`src/rtl/rename_pkg.sv`:
```
// Shared types and sizing for the 2-wide rename stage and its register alias tables.
package rename_pkg;

  localparam int ARCH_REGS    = 32;
  localparam int PHY_REGS     = 64;
  localparam int ARCH_WIDTH   = 5;
  localparam int PHY_WIDTH    = 6;
  localparam int FREE_REG     = 32;
  localparam int FL_CNT_WIDTH = $clog2(FREE_REG) + 1;
  localparam int RAT_RD_PORTS = 6;

  typedef logic [ARCH_WIDTH-1:0] arch_t;
  typedef logic [PHY_WIDTH-1:0]  phy_t;

  typedef struct packed {
    logic  valid;
    arch_t rs1;
    arch_t rs2;
    arch_t rd;
    logic  rd_we;
  } rename_in_t;

  typedef struct packed {
    logic valid;
    phy_t rs1_phy;
    phy_t rs2_phy;
    phy_t rd_phy_new;
    phy_t rd_phy_old;
  } rename_out_t;

  function automatic logic [1:0] popcount2(input logic [1:0] v);
    return {1'b0, v[0]} + {1'b0, v[1]};
  endfunction

endpackage

```
`src/rtl/rat_map_table.sv`:
```
// Architectural-to-physical map table: 6 async read ports, 2 write ports (port 1 wins),
// optional single-cycle bulk load used to restore the front map from the committed one.
module rat_map_table
  import rename_pkg::*;
#(
  parameter bit HAS_LOAD = 1'b1
) (
  input  logic       clk,
  input  logic       rst,
  input  arch_t      rd_addr  [RAT_RD_PORTS],
  output phy_t       rd_data  [RAT_RD_PORTS],
  input  logic [1:0] wr_en,
  input  arch_t      wr_addr  [2],
  input  phy_t       wr_data  [2],
  input  logic       load_en,
  input  phy_t       load_map [ARCH_REGS],
  output phy_t       map      [ARCH_REGS]
);

  phy_t map_q [ARCH_REGS];

  // Reset to identity; a bulk load overrides any same-cycle writes.
  always_ff @(posedge clk or posedge rst) begin
    if (rst) begin
      for (int i = 0; i < ARCH_REGS; i++) map_q[i] <= PHY_WIDTH'(i);
    end else if (HAS_LOAD && load_en) begin
      map_q <= load_map;
    end else begin
      if (wr_en[0]) map_q[wr_addr[0]] <= wr_data[0];
      if (wr_en[1]) map_q[wr_addr[1]] <= wr_data[1];
    end
  end

  always_comb begin
    for (int p = 0; p < RAT_RD_PORTS; p++) rd_data[p] = map_q[rd_addr[p]];
    for (int i = 0; i < ARCH_REGS; i++) map[i] = map_q[i];
  end

endmodule

```
`src/rtl/rename_stage.sv`:
```
// 2-wide rename stage: front RAT + committed RAT, freelist tag pull, registered output to dispatch.
// Define RENAME_PERF_EN to add the perf_groups / perf_fl_stall / perf_out_stall counter ports.
module rename_stage
  import rename_pkg::*;
(
  input  logic                          clk,
  input  logic                          rst,
  input  logic                          flush,
  input  logic [1:0]                    in_valid,
  output logic                          in_ready,
  input  logic [1:0][ARCH_WIDTH-1:0]    in_rs1,
  input  logic [1:0][ARCH_WIDTH-1:0]    in_rs2,
  input  logic [1:0][ARCH_WIDTH-1:0]    in_rd,
  input  logic [1:0]                    in_rd_we,
  output logic [1:0]                    fl_alloc,
  input  logic [PHY_WIDTH-1:0]          fl_phy_0,
  input  logic [PHY_WIDTH-1:0]          fl_phy_1,
  input  logic [FL_CNT_WIDTH-1:0]       fl_num_free,
  input  logic                          retire_valid,
  input  logic [ARCH_WIDTH-1:0]         retire_rd,
  input  logic [PHY_WIDTH-1:0]          retire_phy,
  output logic [1:0]                    out_valid,
  input  logic                          out_ready,
  output logic [1:0][PHY_WIDTH-1:0]     out_rs1_phy,
  output logic [1:0][PHY_WIDTH-1:0]     out_rs2_phy,
  output logic [1:0][PHY_WIDTH-1:0]     out_rd_phy_new,
  output logic [1:0][PHY_WIDTH-1:0]     out_rd_phy_old
`ifdef RENAME_PERF_EN
  ,
  output logic [31:0]                   perf_groups,
  output logic [31:0]                   perf_fl_stall,
  output logic [31:0]                   perf_out_stall
`endif
);

  rename_in_t  [1:0] slot;
  rename_out_t [1:0] nxt;
  rename_out_t [1:0] out_q;
  logic [1:0]        need;
  logic [1:0]        need_cnt;
  phy_t [1:0]        new_tag;
  logic              out_busy;
  logic              fl_ok;
  logic              accept;

  arch_t front_rd_addr [RAT_RD_PORTS];
  phy_t  front_rd_data [RAT_RD_PORTS];
  arch_t front_wr_addr [2];
  phy_t  front_wr_data [2];
  phy_t  front_map     [ARCH_REGS];
  arch_t commit_rd_addr [RAT_RD_PORTS];
  phy_t  commit_rd_data [RAT_RD_PORTS];
  arch_t commit_wr_addr [2];
  phy_t  commit_wr_data [2];
  phy_t  commit_map     [ARCH_REGS];
  phy_t  restore_map    [ARCH_REGS];
  logic  retire_we;

  function automatic phy_t src_phy(input arch_t rs, input phy_t rat_val, input logic byp,
                                   input arch_t byp_rd, input phy_t byp_tag);
    if (rs == '0) return '0;
    if (byp && rs == byp_rd) return byp_tag;
    return rat_val;
  endfunction

  always_comb begin
    for (int k = 0; k < 2; k++) begin
      slot[k] = '{valid: in_valid[k], rs1: in_rs1[k], rs2: in_rs2[k], rd: in_rd[k], rd_we: in_rd_we[k]};
      need[k] = slot[k].valid && slot[k].rd_we && (slot[k].rd != '0);
    end
  end

  assign need_cnt  = popcount2(need);
  assign fl_ok     = fl_num_free >= FL_CNT_WIDTH'(need_cnt);
  assign out_busy  = (|out_q[0].valid || |out_q[1].valid) && !out_ready;
  assign in_ready  = !rst && !flush && !out_busy && fl_ok;
  assign accept    = (|in_valid) && in_ready;
  assign fl_alloc  = need & {2{accept}};
  assign retire_we = retire_valid && (retire_rd != '0);

  // Slot 1 takes fl_phy_1 only when slot 0 also consumed a tag; otherwise it takes the head.
  always_comb begin
    new_tag[0] = need[0] ? fl_phy_0 : '0;
    new_tag[1] = !need[1] ? '0 : (need[0] ? fl_phy_1 : fl_phy_0);
  end

  always_comb begin
    front_rd_addr[0] = slot[0].rs1;
    front_rd_addr[1] = slot[0].rs2;
    front_rd_addr[2] = slot[0].rd;
    front_rd_addr[3] = slot[1].rs1;
    front_rd_addr[4] = slot[1].rs2;
    front_rd_addr[5] = slot[1].rd;
    for (int k = 0; k < 2; k++) begin
      front_wr_addr[k] = slot[k].rd;
      front_wr_data[k] = new_tag[k];
    end
    for (int p = 0; p < RAT_RD_PORTS; p++) commit_rd_addr[p] = '0;
    commit_wr_addr[0] = retire_rd;
    commit_wr_addr[1] = '0;
    commit_wr_data[0] = retire_phy;
    commit_wr_data[1] = '0;
  end

  // Flush restore must see the retire landing in the committed map this same cycle.
  always_comb begin
    for (int i = 0; i < ARCH_REGS; i++) restore_map[i] = commit_map[i];
    if (retire_we) restore_map[retire_rd] = retire_phy;
  end

  always_comb begin
    nxt[0].valid      = slot[0].valid;
    nxt[0].rs1_phy    = src_phy(slot[0].rs1, front_rd_data[0], 1'b0, '0, '0);
    nxt[0].rs2_phy    = src_phy(slot[0].rs2, front_rd_data[1], 1'b0, '0, '0);
    nxt[0].rd_phy_new = new_tag[0];
    nxt[0].rd_phy_old = need[0] ? front_rd_data[2] : '0;
    nxt[1].valid      = slot[1].valid;
    nxt[1].rs1_phy    = src_phy(slot[1].rs1, front_rd_data[3], need[0], slot[0].rd, new_tag[0]);
    nxt[1].rs2_phy    = src_phy(slot[1].rs2, front_rd_data[4], need[0], slot[0].rd, new_tag[0]);
    nxt[1].rd_phy_new = new_tag[1];
    nxt[1].rd_phy_old = !need[1] ? '0 :
                        ((need[0] && slot[1].rd == slot[0].rd) ? new_tag[0] : front_rd_data[5]);
  end

  rat_map_table #(.HAS_LOAD(1'b1)) u_front_rat (
    .clk      (clk),
    .rst      (rst),
    .rd_addr  (front_rd_addr),
    .rd_data  (front_rd_data),
    .wr_en    (fl_alloc),
    .wr_addr  (front_wr_addr),
    .wr_data  (front_wr_data),
    .load_en  (flush),
    .load_map (restore_map),
    .map      (front_map)
  );

  rat_map_table #(.HAS_LOAD(1'b0)) u_commit_rat (
    .clk      (clk),
    .rst      (rst),
    .rd_addr  (commit_rd_addr),
    .rd_data  (commit_rd_data),
    .wr_en    ({1'b0, retire_we}),
    .wr_addr  (commit_wr_addr),
    .wr_data  (commit_wr_data),
    .load_en  (1'b0),
    .load_map (restore_map),
    .map      (commit_map)
  );

  // Flush beats accept and hold; an undrained output only persists while dispatch stalls.
  always_ff @(posedge clk or posedge rst) begin
    if (rst) begin
      out_q <= '0;
    end else if (flush) begin
      out_q[0].valid <= 1'b0;
      out_q[1].valid <= 1'b0;
    end else if (accept) begin
      out_q <= nxt;
    end else if (out_ready) begin
      out_q[0].valid <= 1'b0;
      out_q[1].valid <= 1'b0;
    end
  end

  always_comb begin
    for (int k = 0; k < 2; k++) begin
      out_valid[k]      = out_q[k].valid;
      out_rs1_phy[k]    = out_q[k].rs1_phy;
      out_rs2_phy[k]    = out_q[k].rs2_phy;
      out_rd_phy_new[k] = out_q[k].rd_phy_new;
      out_rd_phy_old[k] = out_q[k].rd_phy_old;
    end
  end

`ifdef RENAME_PERF_EN
  // Stalls count only cycles where decode offers a group and flush is not the cause.
  always_ff @(posedge clk or posedge rst) begin
    if (rst) begin
      perf_groups    <= '0;
      perf_fl_stall  <= '0;
      perf_out_stall <= '0;
    end else begin
      if (accept) perf_groups <= perf_groups + 32'd1;
      if (|in_valid && !flush && !out_busy && !fl_ok) perf_fl_stall <= perf_fl_stall + 32'd1;
      if (|in_valid && !flush && out_busy) perf_out_stall <= perf_out_stall + 32'd1;
    end
  end
`endif

endmodule

```
`config.mk`:
```
export PLATFORM = ihp-sg13g2
export DESIGN_NAME = rename_stage
export DESIGN_NICKNAME = d
export VERILOG_FILES = /design/src/rtl/rename_pkg.sv /design/src/rtl/rat_map_table.sv /design/src/rtl/rename_stage.sv
export SDC_FILE = /design/constraint.sdc
export NUM_CORES = 2
export LEC_CHECK = 0
export BUFFER_PORTS_ARGS = -buffer_cell sg13g2_buf_2
export CAP_MARGIN = 10
export CORE_MARGIN = 20
export CORE_UTILIZATION = 50
export CTS_CLUSTER_DIAMETER = 100
export DETAILED_ROUTE_END_ITERATION = 6
export PLACE_DENSITY = 0.72
export SLEW_MARGIN = 15
export SYNTH_ARGS = -nofsm -noshare
export SYNTH_HDL_FRONTEND = slang
export SYNTH_SLANG_ARGS = --single-unit
export TNS_END_PERCENT = 100
```
`constraint.sdc`:
```
create_clock -name clk -period 12.1 [get_ports clk]
set_input_delay 1.815 -clock clk [delete_from_list [all_inputs] [get_ports clk]]
set_output_delay 1.815 -clock clk [all_outputs]
set_load 0.03 [all_outputs]
```
==> flow_metrics.tcl <==
set metrics [dict create \
    synthMuxAreaShare_pct 29.52 \
    crit_required_ps 10280 \
    rsz0062_at_grt "no" \
    drive_above_1_share_pct 6.401 \
    tns_ps 0 \
    syn_inst 3152 \
    worstMarginPinSlew_ps 1183 \
    post-route-drc-count 0 \
    syn_area_per_cell_um2 17.64 \
    h-tree-depth 3 \
    dr_total_vias 28140 \
    grtUsageTotal_pct 15.76 \
    ios 121 \
    cts.reportedPaths.clkPinSlew_ps 20 \
    p_leak_nw 3622 \
    cp_max_fo 8 \
    globalplace.congestion 0.7748 \
    most-common-layout-cells "dfrbpq_1, mux2_1, buf_1" \
    final_common_cell "dfrbpq_1" \
    max_stage_delay_ps 340 \
    drt-metal2-wl_um 65340 \
    ys_ff_latch 422 \
    cts_setup_buffers 0 \
    synth_cell_type_count 35 \
    numPlacedInstances 3090 \
    core_um2 109600 \
    yosys.area.top_type "dfrbpq_1" \
    cts_buffer_depth 3 \
    holdBufCountCts 0 \
    metal4_usage_pct 4.931 \
    grt_util_metal3_pct 25.59 \
    dr.first_iter.drc_count 3574 \
    post-route-period-util_pct 41.41 \
    setup_viol 0 \
    crit_chain "buf_2 -> or3_1 -> o21ai_1 -> a21oi_2 -> nor2_1 -> buf_2" \
    die_area_um2 139500 \
    crit_path_frequent_cell "buf_2" \
    fin_skew_ps 8.770 \
    numCtsBuffers 62 \
    grt_max_degree 9 \
    syn_nets 3220 \
    synth_comb_area_leader "multiplexers" \
    fill_cells 5782 \
    maxSlewHeadroom_pct 52.83 \
    period_minus_slack_ps 5010 \
    worst-r2r-setup-slack_ps 9380 \
    busiest_layer "Metal2" \
    layout.nets 3222 \
    die_w_um 373.5 \
    synth-main-ff-cell "dfrbpq_1" \
    use_metal2_pct 32.14 \
    max_freq_mhz 199.6 \
    synth_compound_area_share_pct 11.16 \
    routed_wl_um 173900 \
    synth-xor-area-share_pct 0.3916 \
    routed_via_density 8.918 \
    drtPass1Iterations 5 \
    seq_area_um2 20670 \
    die_h_um 373.5 \
    cap_violations 0 \
    yosysWarnings 1 \
    clock-sinks 422 \
    seq_area_frac_synth_pct 37.18 \
    final_hold_viol_count 0 \
    root_buffer "buf_16" \
    cp-start-kind "primary input" \
    status "finished, final reports clean" \
    worstSetupEndpointType "output port" \
    maxSlewViolCount 0 \
    synthesis.area_um2 55610 \
    cp_data_arrival_time_ps 3200 \
    wl_per_cell_um 55.09 \
    fin_cells 3156 \
    worstSkewPairLatency_ps 300 \
    port_buffers 120 \
    synth_area_leaders "dfrbpq_1, mux4_1, mux2_1, buf_1, a221oi_1" \
    wl_metal3_um 77240 \
    wl_metal4_um 25340 \
    yosys.area_share.simple_pct 11.40 \
    multi_input_comb_area_um2 29180 \
    post_cts_resized 0 \
    num_rows 87 \
    hpwl_um 142400 \
    tapCellCount 0 \
    overflow 0 \
    ant_nets 0 \
    grt_pass1_wl_um 241400 \
    start_util_pct 50.76 \
    cts_tree "done" \
    path_class "in2out" \
    min_path_type "reg2reg" \
    grt_pass1_vias 27250 \
    cp_slowest_cell "o21ai_1" \
    area_growth_pct 3.961 \
    antenna_found_initial 1 \
    diodes 0 \
    yosysTopAreaCellShare_pct 37.18 \
    powerDensity_nw_per_um2 78.25 \
    vdd_drop_max_mv 1.657 \
    drv_fanout 0 \
]
stage by stage:
stage	hold WS (ps)	util, %	power (mW)	cell area [um2]	setup WS, ps
final	282.1	52.77	4.523	57810	7090
after global routing	296.2	52.77	4.607	57810	7027
after CTS	284.7	52.77	4.465	57810	7145
after detailed placement	274.9	50.07	3.280	54850	7153
after global placement	270.8	50.07	3.257	54850	7251
after floorplan	269.8	-	3.005	55610	2982
worst paths after layout:
path                                startpoint                   end  cells past startpoint
worst max-delay path                  in_rd[4]           fl_alloc[1]                      6
worst min-delay path            out_rs1_phy[4]        out_rs1_phy[4]                      2
worst max register to register    out_valid[0]   u_front_rat.map[54]                      9
worst min register to register  out_rs1_phy[4]        out_rs1_phy[4]                      2
max in group asynchronous                  rst  u_front_rat.map[159]                      9
min in group asynchronous                  rst          out_valid[0]                      3
area by class of cell:
cell class / instances / share of cell area (%)
multi-input cells: 1952 / 50.48
flip-flops and latches: 422 / 35.76
repair buffers: 488 / 6.503
clock buffers: 65 / 5.100
inverters: 228 / 2.147
clock inverters: 1 / 0.01255
worst max-delay path, delay by kind of cell:
kind | cells | cell delay [ps]
AOI/OAI and AO/OA | 2 | 560
buffers and inverters | 2 | 310
and+or+nand+nor | 2 | 510
metal layers:
metal / vias up / share of wire [%]
Metal1: 11870 / -
Metal4: 430 / 15
Metal2: 13390 / 38
Metal5: - / 3.4
Metal3: 2458 / 44
report_power, final:
part           internal (mW)  switching, mW  total (mW)
Combinational          0.401          0.520       0.921
Clock                  0.780          0.416        1.20
Sequential              2.22          0.188        2.40
flip-flops by register name, indices dropped and copies added (netlist names):
| signal | count |
|---|---|
| out_rd_phy_new | 12 |
| out_rd_phy_old | 12 |
| out_rs1_phy | 12 |
| out_rs2_phy | 12 |
| out_valid | 2 |
| u_commit_rat.map | 186 |
| u_front_rat.map | 186 |
logic make-up (layout without fill, tap and decap cells):
| family | after synthesis | count (layout) |
|---|---|---|
| buf+inv | 778 | 782 |
| mux | 624 | 624 |
| flops | 422 | 422 |
| simple gates | 740 | 740 |
| compound gates | 573 | 573 |
| xor+xnor | 15 | 15 |
Yosys cell counts (all sizes together) (55+ instances only):
library cell,n
inv,228
a221oi,136
o21ai,214
nor2,272
mux4,255
nor4,80
mux2,369
nand2,150
dfrbpq,422
or2,55
buf,550
a21oi,88
a22oi,125
(Power assumes the default switching activity.)
